### src/rtl/fetch_sequencer_pkg.sv
// -----------------------------------------------------------------------------
// fetch_pkg
//   Shared definitions for the instruction-fetch front end: the one-hot
//   execution phases, the NOP/RETURN opcodes, the branch class codes and
//   the opcode match helpers used by the sequencer.
// -----------------------------------------------------------------------------
package fetch_pkg;

   // One-hot execution phase; bit0 = Q1. The encoding doubles as the
   // decoder clock enables, so the enum value is driven out directly.
   typedef enum logic [3:0] {
      Q1 = 4'b0001,
      Q2 = 4'b0010,
      Q3 = 4'b0100,
      Q4 = 4'b1000
   } phase_t;

   localparam logic [7:0] OP_NOP    = 8'h00;
   localparam logic [7:0] OP_RETURN = 8'h80;

   localparam logic [2:0] CLS_GOTO = 3'b101;
   localparam logic [2:0] CLS_CALL = 3'b100;

   function automatic logic is_return(input logic [7:0] inst);
      return inst == OP_RETURN;
   endfunction

   function automatic logic is_goto(input logic [7:0] inst);
      return inst[7:5] == CLS_GOTO;
   endfunction

   // CALL 0 shares its encoding with RETURN, so a zero target is never a call.
   function automatic logic is_call(input logic [7:0] inst);
      return (inst[7:5] == CLS_CALL) && (inst[4:0] != 5'd0);
   endfunction

endpackage

### src/rtl/fetch_sequencer_return_stack.sv
// -----------------------------------------------------------------------------
// return_stack
//   Hardware LIFO of return addresses with a circular pointer.
//   A push while full overwrites the oldest entry and sets the sticky ovf
//   flag. A pop while empty returns nothing useful, parks the pointer at 0
//   and sets the sticky unf flag. Flags clear only on rst.
//
// Ports
//   clk, rst    clock, asynchronous active-high reset
//   push        write push_data at the pointer and advance it
//   pop         step the pointer back (pop_data is valid in the same cycle)
//   push_data   return address to save
//   pop_data    entry below the pointer (top of stack), combinational
//   empty       no outstanding pushes
//   ovf, unf    sticky overflow / underflow flags
// push and pop are never asserted together by the sequencer; push wins.
// -----------------------------------------------------------------------------
module return_stack #(
   parameter int STACK_DEPTH = 2,
   parameter int PC_W        = 8
) (
   input  logic            clk,
   input  logic            rst,
   input  logic            push,
   input  logic            pop,
   input  logic [PC_W-1:0] push_data,
   output logic [PC_W-1:0] pop_data,
   output logic            empty,
   output logic            ovf,
   output logic            unf
);

   localparam int PTR_W = (STACK_DEPTH > 1) ? $clog2(STACK_DEPTH) : 1;
   // Nesting depth is tracked past STACK_DEPTH so that pops after an
   // overflow keep returning (wrapped) entries until the true depth is used up.
   localparam int CNT_W = PC_W + 1;
   localparam logic [PTR_W-1:0] SP_MAX  = PTR_W'(STACK_DEPTH - 1);
   localparam logic [CNT_W-1:0] CNT_CAP = {CNT_W{1'b1}};

   logic [PC_W-1:0]  entries [STACK_DEPTH];
   logic [PTR_W-1:0] sp;
   logic [PTR_W-1:0] sp_inc;
   logic [PTR_W-1:0] sp_dec;
   logic [CNT_W-1:0] depth;
   logic             full;

   assign sp_inc   = (sp == SP_MAX) ? '0 : sp + PTR_W'(1);
   assign sp_dec   = (sp == '0) ? SP_MAX : sp - PTR_W'(1);
   assign pop_data = entries[sp_dec];
   assign empty    = (depth == '0);
   assign full     = (depth >= CNT_W'(STACK_DEPTH));

   always_ff @(posedge clk or posedge rst) begin
      if (rst) begin
         sp    <= '0;
         depth <= '0;
         ovf   <= 1'b0;
         unf   <= 1'b0;
         for (int i = 0; i < STACK_DEPTH; i++) begin
            entries[i] <= '0;
         end
      end else if (push) begin
         entries[sp] <= push_data;
         sp          <= sp_inc;
         if (full) begin
            ovf <= 1'b1;
         end
         if (depth != CNT_CAP) begin
            depth <= depth + CNT_W'(1);
         end
      end else if (pop) begin
         if (empty) begin
            sp  <= '0;
            unf <= 1'b1;
         end else begin
            sp    <= sp_dec;
            depth <= depth - CNT_W'(1);
         end
      end
   end

endmodule

### src/rtl/fetch_sequencer.sv
// -----------------------------------------------------------------------------
// fetch_sequencer
//   Instruction fetch / sequencing front end. Rotates the four one-hot
//   phases, holds the program counter, fetches from program memory and
//   loads the instruction register. Fetch of I(n+1) overlaps execution of
//   I(n); taken branches and skips replace the prefetched word with NOP.
//
// Ports
//   clk, rst     clock, asynchronous active-high reset
//   halt         freezes the phase counter and all state while high
//   skip_req     discard the prefetched instruction (sampled at the Q4 edge)
//   prog_data    program-memory read data (combinational from prog_addr)
//   prog_addr    program-memory address (= pc)
//   pc           program counter
//   phase_q      one-hot phase, bit0 = Q1
//   inst_reg     instruction currently executing
//   stack_ovf    sticky: CALL with the return stack full
//   stack_unf    sticky: RETURN with the return stack empty
// -----------------------------------------------------------------------------
module fetch_sequencer
   import fetch_pkg::*;
#(
   parameter int PC_W        = 8,
   parameter int STACK_DEPTH = 2
) (
   input  logic            clk,
   input  logic            rst,
   input  logic            halt,
   input  logic            skip_req,
   input  logic [7:0]      prog_data,
   output logic [PC_W-1:0] prog_addr,
   output logic [PC_W-1:0] pc,
   output logic [3:0]      phase_q,
   output logic [7:0]      inst_reg,
   output logic            stack_ovf,
   output logic            stack_unf
);

   phase_t          phase_r;
   phase_t          phase_next;
   logic            step;
   logic [PC_W-1:0] pc_r;
   logic [PC_W-1:0] pc_next;
   logic [PC_W-1:0] target;
   logic [7:0]      inst_r;
   logic [7:0]      inst_next;
   logic            push;
   logic            pop;
   logic [PC_W-1:0] pop_data;
   logic            stack_empty;

   // Phase state register.
   always_ff @(posedge clk or posedge rst) begin
      if (rst) begin
         phase_r <= Q1;
      end else if (!halt) begin
         phase_r <= phase_next;
      end
   end

   // Phase next-state.
   always_comb begin
      phase_next = Q1;
      case (phase_r)
         Q1:      phase_next = Q2;
         Q2:      phase_next = Q3;
         Q3:      phase_next = Q4;
         Q4:      phase_next = Q1;
         default: phase_next = Q1;
      endcase
   end

   // Architectural state only moves on the unhalted Q4 edge.
   assign step   = (phase_r == Q4) && !halt;
   assign target = PC_W'(inst_r[4:0]);

   // Control-flow resolution; branches take priority over skip_req.
   always_comb begin
      pc_next   = pc_r + PC_W'(1);
      inst_next = prog_data;
      push      = 1'b0;
      pop       = 1'b0;
      if (is_return(inst_r)) begin
         pop       = step;
         pc_next   = stack_empty ? '0 : pop_data;
         inst_next = OP_NOP;
      end else if (is_goto(inst_r)) begin
         pc_next   = target;
         inst_next = OP_NOP;
      end else if (is_call(inst_r)) begin
         push      = step;
         pc_next   = target;
         inst_next = OP_NOP;
      end else if (skip_req) begin
         inst_next = OP_NOP;
      end
   end

   always_ff @(posedge clk or posedge rst) begin
      if (rst) begin
         pc_r   <= '0;
         inst_r <= OP_NOP;
      end else if (step) begin
         pc_r   <= pc_next;
         inst_r <= inst_next;
      end
   end

   // pc already points at the return address (the word after the CALL).
   return_stack #(
      .STACK_DEPTH (STACK_DEPTH),
      .PC_W        (PC_W)
   ) u_return_stack (
      .clk       (clk),
      .rst       (rst),
      .push      (push),
      .pop       (pop),
      .push_data (pc_r),
      .pop_data  (pop_data),
      .empty     (stack_empty),
      .ovf       (stack_ovf),
      .unf       (stack_unf)
   );

   assign phase_q   = phase_r;
   assign pc        = pc_r;
   assign prog_addr = pc_r;
   assign inst_reg  = inst_r;

endmodule

### config.mk
export PLATFORM = ihp-sg13g2
export DESIGN_NAME = fetch_sequencer
export DESIGN_NICKNAME = d
export VERILOG_FILES = /design/src/rtl/fetch_sequencer_pkg.sv /design/src/rtl/fetch_sequencer_return_stack.sv /design/src/rtl/fetch_sequencer.sv
export SDC_FILE = /design/constraint.sdc
export NUM_CORES = 1
export LEC_CHECK = 0
export BUFFER_PORTS_ARGS = -buffer_cell sg13g2_buf_4
export CAP_MARGIN = 20
export CORE_ASPECT_RATIO = 0.8
export CORE_MARGIN = 20
export CORE_UTILIZATION = 44
export DETAILED_ROUTE_END_ITERATION = 12
export PLACE_DENSITY = 0.65
export SYNTH_ARGS = -nofsm -noshare
export SYNTH_HDL_FRONTEND = slang
export SYNTH_SLANG_ARGS = --single-unit
### constraint.sdc
create_clock -name clk -period 1.5 [get_ports clk]
set_clock_uncertainty 0.05 [all_clocks]
set_input_delay 0.3 -clock clk [delete_from_list [all_inputs] [get_ports clk]]
set_output_delay 0.3 -clock clk [all_outputs]
set_load 0.05 [all_outputs]
==> summary.txt, run 1 <==
Status
  • Run status: finished clean

Cells and area
  • Biggest regs: u_return_stack.entries (16), u_return_stack.depth (9)
  • Final Net Count: 351
  • Core utilization of the finished layout: 55.1%
  • Flip-flop count of the largest register, all copies and words added: 16
  • Area growth from synthesis to layout: 17.8%
  • Number of inserted diodes: 0
  • Total of fill cells in the finished design: 537
  • Register with the highest flop count: u_return_stack.entries
  • Fraction of layout cells with a size suffix above 1: 19.9%

Worst setup path
  • Setup CP Type: reg2reg
  • Sort of element at the start of the critical path: flip-flop
  • Worst EP required: 1.56 ns
  • Data arrival time at the worst-slack endpoint: 1.40 ns
  • Worst setup EP type: flip-flop
  • Crit-path max FO: 8

Detailed routing
  • DRC viols: 0
  • Per-cell via count in the routed design: 6.23
  • Count of nets left with antenna violations after detail routing: 0
  • Via Count: 2100
  • Detailed Route Iter0 Violations: 78
  • Detailed-route wire length per cell: 26.5 µm
  • First-pass detailed-route iteration total: 4
  • Total wire length: 8.92 mm

Floorplan
  • Core area: 10000 µm²
  • Die outline height: 132 µm
  • Die Width: 155 µm
  • Die footprint: 20600 µm²
  • IO Pins: 42
  • Well-tap cell count: 0
  • Initial Util: 46.8%
  • Number of rows in the core area: 23

Clocking
  • Post_cts resized: 0
  • Clock slew at the register clock pins of the worst setup and hold paths: 0.04 ns
  • Buffers inserted during post-CTS setup optimization: 0
  • Clock insertion delay at the later pin of the skew report: 0.24 ns
  • Number of hold buffers added after CTS: 0
  • Number of buffers between clock root and the deepest sink: 2
  • Master cell of the clock root buffer: buf_4
  • H-tree depth: 3
  • TritonCTS clock tree: done
  • Total clock sinks: 48
  • Cts bufs inserted: 9

Synthesis
  • Total nets after synthesis: 285
  • Commonest register cell after synthesis: dfrbpq_1
  • Syn Std Cell Area: 4690 µm²
  • #FFs+latches synth: 48
  • Number of warnings issued by yosys: 1
  • Post-Syn Instances: 273
  • Post-synthesis sequential area ratio: 50.2%
  • Distinct cells, synth: 33
  • Post-synthesis average cell area: 17.2 µm²

Placement
  • DP HPWL: 6.73 mm
  • Port Buffer Count: 41
  • Routability Congestion: 0.525

GRT
  • First-pass GRT wire length: 14.0 mm
  • Antenna violations before repair: 0
  • Largest net degree at the start of global routing: 9
  • Total global routing overflow: 0
  • Total track usage: 6.12%
  • Number of global-route vias before repair: 2239

Power
  • Leakage Power: 314 nW
  • Power density over the cells: 646 nW/µm²
  • Max IR drop VDD: 10600 µV

Timing
  • RSZ-0062 raised after global routing: no
  • Final Critical Period: 1.34 ns
  • Setup TNS: 0 ns
  • Timing-limited maximum frequency: 748 MHz
  • Pin slew with the least headroom to its limit: 0.291 ns
  • Max-fanout violation count: 0
  • Final Hold Violating Endpoints: 0
  • Share of the clock period used by the worst path: 89.2%
  • Worst slew slack as a fraction of its limit: 88.4%
  • Max-slew violation count: 0
  • Count of endpoints failing setup in the final report: 0

Run
  • Count of maximum capacitance violations: 0

Worst hold path
  • HP Class: in2reg
power breakdown:
| group | internal [mW] | switching [mW] |
|---|---|---|
| Clock | 0.221 | 0.282 |
| Combinational | 0.361 | 0.677 |
| Sequential | 1.90 | 0.124 |
cell families after synthesis:
| family | share of synthesized area [%] |
|---|---|
| muxes | 9.29 |
| and+or+nand+nor | 20.2 |
| xor gates and xnor gates | 3.41 |
| AOI/OAI and AO/OA | 12.0 |
| DFF | 50.2 |
| buffers and inverters | 4.92 |
cell usage in the layout (no fill, tap or decap), types with 10 or more instances in the layout:
master    synthesis  routed
o21ai_1          27      27
buf_4             2      52
a21oi_1          15      15
nor2_1           12      12
mux2_1           24      24
xnor2_1          10      10
buf_1            16      26
inv_1            14      14
dfrbpq_1         48      48
nand2_1          30      30
worst paths after layout:
path                               startpoint  slack, ns                        end  cells past startpoint
max                               inst_reg[7]       0.16  u_return_stack.entries[2]                      6
max in group asynchronous                 rst       0.68    u_return_stack.depth[5]                      4
min in group asynchronous                 rst       0.34                      pc[0]                      2
min reg2reg                u_return_stack.unf       0.25         u_return_stack.unf                      1
max reg2reg                       inst_reg[7]       0.16  u_return_stack.entries[2]                      6
min                              prog_data[6]       0.18                inst_reg[6]                      3
critical path: stages, from the launching register on:
cell	delay, ns
dfrbpq_1	0.22
nor2b_1	0.18
nand4_1	0.20
buf_1	0.13
nor2_2	0.08
nand2_2	0.18
mux2_1	0.18
synthesized netlist by cell type (all sizes together) (4+ instances only):
cell type	number	area (µm²)
dfrbpq	48	2350
nand3	9	81.6
buf	19	154
a221oi	4	58.1
inv	14	76.2
a21oi	15	136
nor4	6	98.0
a22oi	9	97.6
nor3	6	68.9
o21ai	27	245
or2	5	45.4
nor2	14	109
nand2	32	240
and4	4	58.1
and2	6	54.4
xnor2	10	145
nand2b	10	96.2
mux2	24	435
routing by layer:
layer	wire length (µm)	vias up	global-route usage, %
Metal5	0	-	0
Metal4	73	0	0
Metal3	4560	17	11.5
Metal1	-	1113	-
Metal2	4290	970	13.1
cell type report:
| class | count | area (µm²) | area share, % |
|---|---|---|---|
| clock buffers | 9 | 131 | 2.37 |
| inverters | 14 | 76.2 | 1.38 |
| multi-input cells | 192 | 2110 | 38.1 |
| flip-flops and latches | 48 | 2350 | 42.6 |
| repair buffers | 74 | 858 | 15.5 |
metrics by stage:
| step | worst slack [ns] | cells | cell area (µm²) | total power [mW] | hold slack [ns] |
|---|---|---|---|---|---|
| final | 0.162 | 337 | 5520 | 3.57 | 0.182 |
| after global routing | 0.0474 | 337 | 5520 | 3.72 | 0.154 |
| after CTS | 0.162 | 337 | 5520 | 3.59 | 0.167 |
| after detailed placement | 0.0720 | 328 | 5390 | 3.09 | 0.237 |
| after global placement | 0.0934 | 328 | 5390 | 3.08 | 0.229 |
| after floorplan | 0.103 | 273 | 4690 | 2.70 | 0.231 |
Note: power is estimated with default switching activity, not from simulation.
==> inputs of run 2 (changes only) <==
--- a/config.mk
+++ b/config.mk
@@ -5,6 +5,7 @@
 export SDC_FILE = /design/constraint.sdc
 export NUM_CORES = 1
 export LEC_CHECK = 0
+export ABC_AREA = 1
 export BUFFER_PORTS_ARGS = -buffer_cell sg13g2_buf_4
 export CAP_MARGIN = 20
 export CORE_ASPECT_RATIO = 0.8
==> summary.txt, run 2 <==
Cells and area
  • Leading cell type in the layout, fill and taps excluded: buf_1
  • Number of cells in the finished layout apart from fillers: 467 (+39%)
  • Number of inserted diodes: 0 (unchanged)
  • Final Net Count: 474 (+35%)
  • Final non-filler cell area: 6340 µm² (+15%)
  • Most frequent cells in the layout: 91 x buf_1, 51 x buf_4, 46 x o21ai_1, 43 x inv_1, 39 x nand2_1
  • Area growth from synthesis to layout: 32.0%
  • Register with the highest flop count: u_return_stack.entries
  • Flip-flop count of the largest register, all copies and words added: 16 (unchanged)
  • Core utilization of the finished layout: 60.1% (+5.0 points)
  • Biggest regs: u_return_stack.entries (16), u_return_stack.depth (9)
  • Fraction of layout cells with a size suffix above 1: 24.0% (+4.1 points)

Worst hold path
  • Hold Crit Start: prog_data[2]
  • HP Class: in2reg

Synthesis
  • Xor and xnor fraction of the mapped netlist area: 3.02% (-0.38 points)
  • Leading post-synthesis cells by cell area: dfrbpq_1 49%, o21ai_1 8.7%, nand2_1 6.7%, inv_1 5.4%, a21oi_1 3.4%
  • Syn Std Cell Area: 4800 µm² (+2.4%)
  • Distinct cells, synth: 26 (-21%)
  • Mux cell area share after synthesis: 2.27% (-7.0 points)
  • Post-synthesis sequential area ratio: 49.0% (-1.2 points)
  • #FFs+latches synth: 48 (unchanged)
  • Compound-gate portion of the synthesized area: 15.2% (+3.2 points)
  • Dominant cell type by area after synthesis: dfrbpq_1
  • Most numerous cell types in the synthesized netlist: 48 x dfrbpq_1, 48 x inv_1, 46 x o21ai_1
  • Commonest register cell after synthesis: dfrbpq_1
  • Number of warnings issued by yosys: 1 (unchanged)
  • Total nets after synthesis: 340 (+19%)
  • Post-synthesis average cell area: 14.6 µm² (-15%)
  • Simple logic cell fraction of the synthesized area: 21.5% (+1.3 points)
  • Largest family of logic cells by synthesized area: simple AND/OR/NAND/NOR gates
  • Top cell type's share of synthesized area: 49.0% (-1.2 points)
  • Post-Syn Instances: 328 (+20%)

Worst setup path
  • Cell chain of the critical path: inv_2 > nand2_1 > nand2b_2 > inv_4 > nor2_2 > buf_8 > inv_4 > nand2_2 > o21ai_1 > and2_2 > nand2_2 > o21ai_1 > buf_1 > a22oi_1 > nor3_2 > xnor2_1
  • Data arrival time at the worst-slack endpoint: 1.60 ns (+0.20 ns)
  • Start of the worst register-to-register path: inst_reg[1]
  • Buffers and inverters on the worst path: 5 (+4)
  • Worst EP required: 1.56 ns (about the same)
  • Worst Setup SP: inst_reg[1]
  • Setup CP Type: reg2reg
  • Worst setup EP type: flip-flop
  • Delay of the slowest cell on the worst path: 0.19 ns (-0.03 ns)
  • Sort of element at the start of the critical path: flip-flop
  • Crit-path max FO: 4 (-4)
  • Cell family with the largest share of critical-path delay: simple AND/OR/NAND/NOR gates
  • Slowest cell on crit path: dfrbpq_2

Floorplan
  • IO Pins: 42 (unchanged)
  • Well-tap cell count: 0 (unchanged)
  • Die footprint: 20900 µm² (+1.7%)
  • Die Width: 157 µm (+0.88%)
  • Initial Util: 45.6% (-1.3 points)
  • Number of rows in the core area: 24 (+4.3%)
  • Core area: 10500 µm² (+5.2%)
  • Die outline height: 133 µm (+0.84%)

Power
  • Power density over the cells: 797 nW/µm² (+24%)
  • Max IR drop VDD: 9650 µV (-9.1%)
  • Leakage Power: 296 nW (-5.8%)
  • Total power: 5.05 mW (+42%)

Placement
  • Pre-CTS setup slack: -0.139 ns (-0.211 ns)
  • Total placed instance area: 5900 µm² (+9.4%)
  • DP HPWL: 7.61 mm (+13%)
  • Inst Count DP: 432 (+32%)
  • Routability Congestion: 0.535 (+1.8%)
  • Port Buffer Count: 41 (unchanged)

Clocking
  • Clock insertion delay at the later pin of the skew report: 0.23 ns (about the same)
  • TritonCTS clock tree: done
  • Cts bufs inserted: 9 (unchanged)
  • H-tree depth: 3 (unchanged)
  • Number of buffers between clock root and the deepest sink: 2 (unchanged)
  • Total clock sinks: 48 (unchanged)
  • Master cell of the clock root buffer: buf_4
  • Number of hold buffers added after CTS: 0 (unchanged)
  • Clock slew at the register clock pins of the worst setup and hold paths: 0.05 ns (about the same)

Detailed routing
  • Via Count: 2555 (+22%)
  • Detailed Route Iter0 Violations: 143 (+83%)
  • Detailed-route wire length per cell: 21.0 µm (-21%)
  • First-pass detailed-route iteration total: 4 (unchanged)
  • Count of nets left with antenna violations after detail routing: 0 (unchanged)
  • Per-cell via count in the routed design: 5.47 (-12%)
  • Total wire length: 9.78 mm (+9.7%)
  • DRC viols: 0 (unchanged)

Timing
  • Max-slew violation count: 0 (unchanged)
  • RSZ-0062 raised after global routing: yes
  • Timing-limited maximum frequency: 650 MHz (-13%)
  • Worst hold margin: 0.176 ns (-0.00619 ns)
  • Final Hold Violating Endpoints: 0 (unchanged)
  • Count of endpoints failing setup in the final report: 2 (+2)
  • Worst setup slack after layout: -0.0375 ns (-0.200 ns)
  • Max-fanout violation count: 0 (unchanged)
  • Pin slew with the least headroom to its limit: 0.346 ns (+0.0550 ns)
  • Final Critical Period: 1.54 ns (+0.200 ns)
  • Setup TNS: -0.0575 ns (-0.0575 ns)
  • Worst slew slack as a fraction of its limit: 86.2% (-2.2 points)
  • Share of the clock period used by the worst path: 102% (+13 points)

GRT
  • Total global routing overflow: 0 (unchanged)
  • Number of global-route vias before repair: 2627 (+17%)
  • Total track usage: 6.41% (+0.28 points)
  • First-pass GRT wire length: 15.4 mm (+9.7%)
  • Largest net degree at the start of global routing: 9 (unchanged)
  • Antenna violations before repair: 0 (unchanged)

Status
  • Violations in the final reports: setup timing
  • Run status: finished with violations

Run
  • Count of maximum capacitance violations: 0 (unchanged)
[run 2: changes by cell type in the layout (fill, tap and decap cells not counted), moves of 9 or more]
cell      change
buf_1        +65
dfrbpq_1     -11
dfrbpq_2     +11
inv_1        +29
mux2_1       -18
nand2_1       +9
nand2_2       +9
o21ai_1      +19
[run 2: power by group]
part	switching [mW]	total, mW	internal (mW)
sequential	0.169	2.41	2.24
clock	0.287	0.560	0.273
combinational	1.28	2.08	0.806
[run 2: area by class of cell]
| cell class | count | area [µm²] |
|---|---|---|
| sequential | 48 | 2370 |
| fill | 584 | 4200 |
| inverter | 51 | 303 |
| timing repair buffer | 138 | 1390 |
| multi-input combinational | 214 | 2100 |
| clock buffer | 16 | 181 |
[run 2: worst min-delay path, delay by kind of cell]
kind	cells	cell delay, ns
buffers and inverters	1	0.06
AOI/OAI and AO/OA	1	0.04
and+or+nand+nor	1	0.04
[run 2: path summary, 6_finish.rpt]
kind                                              to  cells past startpoint  slack, ns
max                          u_return_stack.depth[8]                     16      -0.04
max in group asynchronous                      pc[2]                      4       0.71
min reg2reg                u_return_stack.entries[3]                      2       0.24
min in group asynchronous    u_return_stack.depth[0]                      2       0.36
min                                      inst_reg[2]                      3       0.18
max reg2reg                  u_return_stack.depth[8]                     16      -0.04
[run 2: timing repair]
item	4_1_cts	5_1_grt
endpoints found under the setup margin	7	16
setup buffers	5	15
gates resized for setup	7	19
pin swaps	2	11
[run 2: routing by layer]
metal   GRT usage, %  up-vias  wire length, µm
Metal4         0.133        2              134
Metal1             -     1387                -
Metal3          11.3       37             4640
Metal5             0        -                1
Metal2          14.6     1129             5010
[run 2: kinds of logic after synthesis]
| logic type | Yosys count |
|---|---|
| buf+inv | 66 |
| mux | 6 |
| flops | 48 |
| compound gates | 77 |
| xor+xnor | 10 |
| simple gates | 121 |
==> inputs of run 3 (changes only) <==
--- a/config.mk
+++ b/config.mk
@@ -11,6 +11,7 @@
 export CORE_ASPECT_RATIO = 0.8
 export CORE_MARGIN = 20
 export CORE_UTILIZATION = 44
+export CTS_CLUSTER_SIZE = 8
 export DETAILED_ROUTE_END_ITERATION = 12
 export PLACE_DENSITY = 0.65
 export SYNTH_ARGS = -nofsm -noshare
==> constraint.sdc (replaced) <==
create_clock -name clk -period 1.5 [get_ports clk]
set_clock_uncertainty 0.05 [all_clocks]
set_input_delay 0.075 -clock clk [delete_from_list [all_inputs] [get_ports clk]]
set_output_delay 0.075 -clock clk [all_outputs]
set_load 0.05 [all_outputs]
==> summary.txt, run 3 (same netlist as run 2, synthesis figures left out) <==
Clocking
  • Total clock sinks: 48 (unchanged)
  • Master cell of the clock root buffer: buf_4
  • Clock slew at the register clock pins of the worst setup and hold paths: 0.05 ns (about the same)
  • Clock insertion delay at the later pin of the skew report: 0.24 ns (about the same)
  • H-tree depth: 3 (unchanged)
  • TritonCTS clock tree: done
  • Cts bufs inserted: 9 (unchanged)
  • Number of buffers between clock root and the deepest sink: 2 (unchanged)

GRT
  • Total global routing overflow: 0 (unchanged)
  • Total track usage: 6.34% (-0.063 points)
  • First-pass GRT wire length: 15.2 mm (-0.98%)
  • Number of global-route vias before repair: 2587 (-1.5%)
  • Largest net degree at the start of global routing: 9 (unchanged)
  • Antenna violations before repair: 0 (unchanged)

Timing
  • Max-slew violation count: 0 (unchanged)
  • Timing-limited maximum frequency: 643 MHz (-1.2%)
  • RSZ-0062 raised after global routing: yes
  • Count of endpoints failing setup in the final report: 2 (unchanged)
  • Setup TNS: -0.109 ns (-0.0510 ns)
  • Final Hold Violating Endpoints: 0 (unchanged)
  • Final Critical Period: 1.56 ns (+0.0188 ns)
  • Worst setup slack after layout: -0.0563 ns (-0.0188 ns)
  • Share of the clock period used by the worst path: 104% (+1.3 points)
  • Max-fanout violation count: 0 (unchanged)
  • Worst slew slack as a fraction of its limit: 87.9% (+1.7 points)
  • Worst hold margin: 0.0231 ns (-0.153 ns)
  • Pin slew with the least headroom to its limit: 0.302 ns (-0.0436 ns)

Status
  • Violations in the final reports: setup timing
  • Run status: finished with violations

Worst setup path
  • Cell family with the largest share of critical-path delay: simple AND/OR/NAND/NOR gates
  • Crit-path max FO: 3 (-1)
  • Buffers and inverters on the worst path: 5 (unchanged)
  • Worst setup EP type: flip-flop
  • Register-to-register setup slack: -0.06 ns (-0.02 ns)
  • Worst EP required: 1.56 ns (about the same)
  • Delay of the slowest cell on the worst path: 0.21 ns (+0.02 ns)
  • Sort of element at the start of the critical path: flip-flop
  • Worst r2r dst: u_return_stack.depth[4]
  • Slowest cell on crit path: dfrbpq_2
  • Cell chain of the critical path: inv_4 > nor2_2 > nor2b_2 > nand2_2 > nor2_2 > buf_2 > inv_4 > nand2_2 > o21ai_1 > and2_1 > nand2_2 > o21ai_1 > buf_1 > buf_1 > a21o_1 > o21ai_1
  • Count of cells along the worst register-to-register path: 16 (unchanged)
  • Setup CP Type: reg2reg
  • Worst Setup SP: phase_q[0]
  • Data arrival time at the worst-slack endpoint: 1.61 ns (about the same)
  • Start of the worst register-to-register path: phase_q[0]

Cells and area
  • Flip-flop count of the largest register, all copies and words added: 16 (unchanged)
  • Leading cell type in the layout, fill and taps excluded: buf_1
  • Core utilization of the finished layout: 60.0% (-0.15 points)
  • Register with the highest flop count: u_return_stack.entries
  • Most frequent cells in the layout: 73 x buf_1, 50 x buf_4, 46 x o21ai_1, 44 x inv_1, 42 x nand2_1
  • Final Net Count: 462 (-2.5%)
  • Biggest regs: u_return_stack.entries (16), u_return_stack.depth (9)
  • Fraction of layout cells with a size suffix above 1: 22.0% (-2.0 points)
  • Area growth from synthesis to layout: 31.7%
  • Number of inserted diodes: 0 (unchanged)
  • Total of fill cells in the finished design: 572 (-2.1%)
  • Number of cells in the finished layout apart from fillers: 455 (-2.6%)

Power
  • Power density over the cells: 785 nW/µm² (-1.5%)
  • Leakage Power: 300 nW (+1.3%)
  • Max IR drop VDD: 9440 µV (-2.2%)

Detailed routing
  • Total wire length: 9.65 mm (-1.4%)
  • Detailed Route Iter0 Violations: 183 (+28%)
  • Per-cell via count in the routed design: 5.48 (+0.19%)
  • Via Count: 2494 (-2.4%)
  • Count of nets left with antenna violations after detail routing: 0 (unchanged)
  • First-pass detailed-route iteration total: 4 (unchanged)
  • Detailed-route wire length per cell: 21.2 µm (+1.2%)
  • DRC viols: 0 (unchanged)

Placement
  • DP HPWL: 7.47 mm (-1.9%)
  • Inst Count DP: 418 (-3.2%)
  • Routability Congestion: 0.531 (-0.65%)
  • Port Buffer Count: 41 (unchanged)

Floorplan
  • Well-tap cell count: 0 (unchanged)
  • IO Pins: 42 (unchanged)
  • Number of rows in the core area: 24 (unchanged)
  • Die outline height: 133 µm (unchanged)
  • Die footprint: 20900 µm² (unchanged)
  • Die Width: 157 µm (unchanged)
  • Core area: 10500 µm² (unchanged)
  • Initial Util: 45.6% (unchanged)

Worst hold path
  • Hold Crit Start: halt
  • End of the worst hold path: phase_q[0]
  • Worst Hold Depth: 3 (unchanged)
  • HP Class: in2reg

Run
  • Count of maximum capacitance violations: 0 (unchanged)
-- run 3: layout make-up --
| class | instances | area (µm²) | area share (%) |
|---|---|---|---|
| sequential | 48 | 2370 | 37.5 |
| clock buffer | 16 | 181 | 2.87 |
| timing repair buffer | 126 | 1390 | 22.0 |
| inverter | 51 | 301 | 4.76 |
| multi-input combinational | 214 | 2080 | 32.8 |
-- run 3: worst max-delay path by stage --
stage / to / slack, ns / cells past startpoint
detailed placement: u_return_stack.depth[8] / -0.04 / 14
global route: u_return_stack.depth[4] / -0.16 / 16
finish: u_return_stack.depth[4] / -0.06 / 16
floorplan: u_return_stack.depth[8] / -0.08 / 12
CTS: u_return_stack.depth[8] / -0.04 / 15
global placement: u_return_stack.depth[8] / 0.02 / 14
-- run 3: where the power goes --
group          switching [mW]  internal, mW
clock                   0.295         0.273
sequential              0.193          2.24
combinational            1.21         0.749
total                    1.70          3.26
-- run 3: through the flow --
stage               area, µm²  worst slack (ns)  power (mW)
floorplan                4830           -0.0778        3.65
global placement         5780            0.0203        4.33
detailed placement       5780           -0.0434        4.35
CTS                      6150           -0.0429        4.95
global route             6320            -0.160        5.22
finish                   6320           -0.0563        4.96
-- run 3: what timing repair did --
item                       CTS  global route
resized for setup            3            14
setup buffers                2             8
pin swaps                    2             9
setup endpoints to repair    3            15
hold endpoints to repair    11             1
hold buffers                10             1
cloned                       0             0
-- run 3: layer usage --
metal | GRT usage (%) | routed length (µm) | vias up | share of wire (%)
Metal5 | 0 | 0 | - | 0
Metal4 | 0 | 239 | 0 | 2.5
Metal3 | 11.3 | 4560 | 40 | 47
Metal2 | 14.4 | 4840 | 1093 | 50
Metal1 | - | - | 1361 | -
-- run 3: worst min-delay path, delay by kind of cell --
family	cells	cell delay [ns]
buf+inv	1	0.07
compound gates	2	0.13
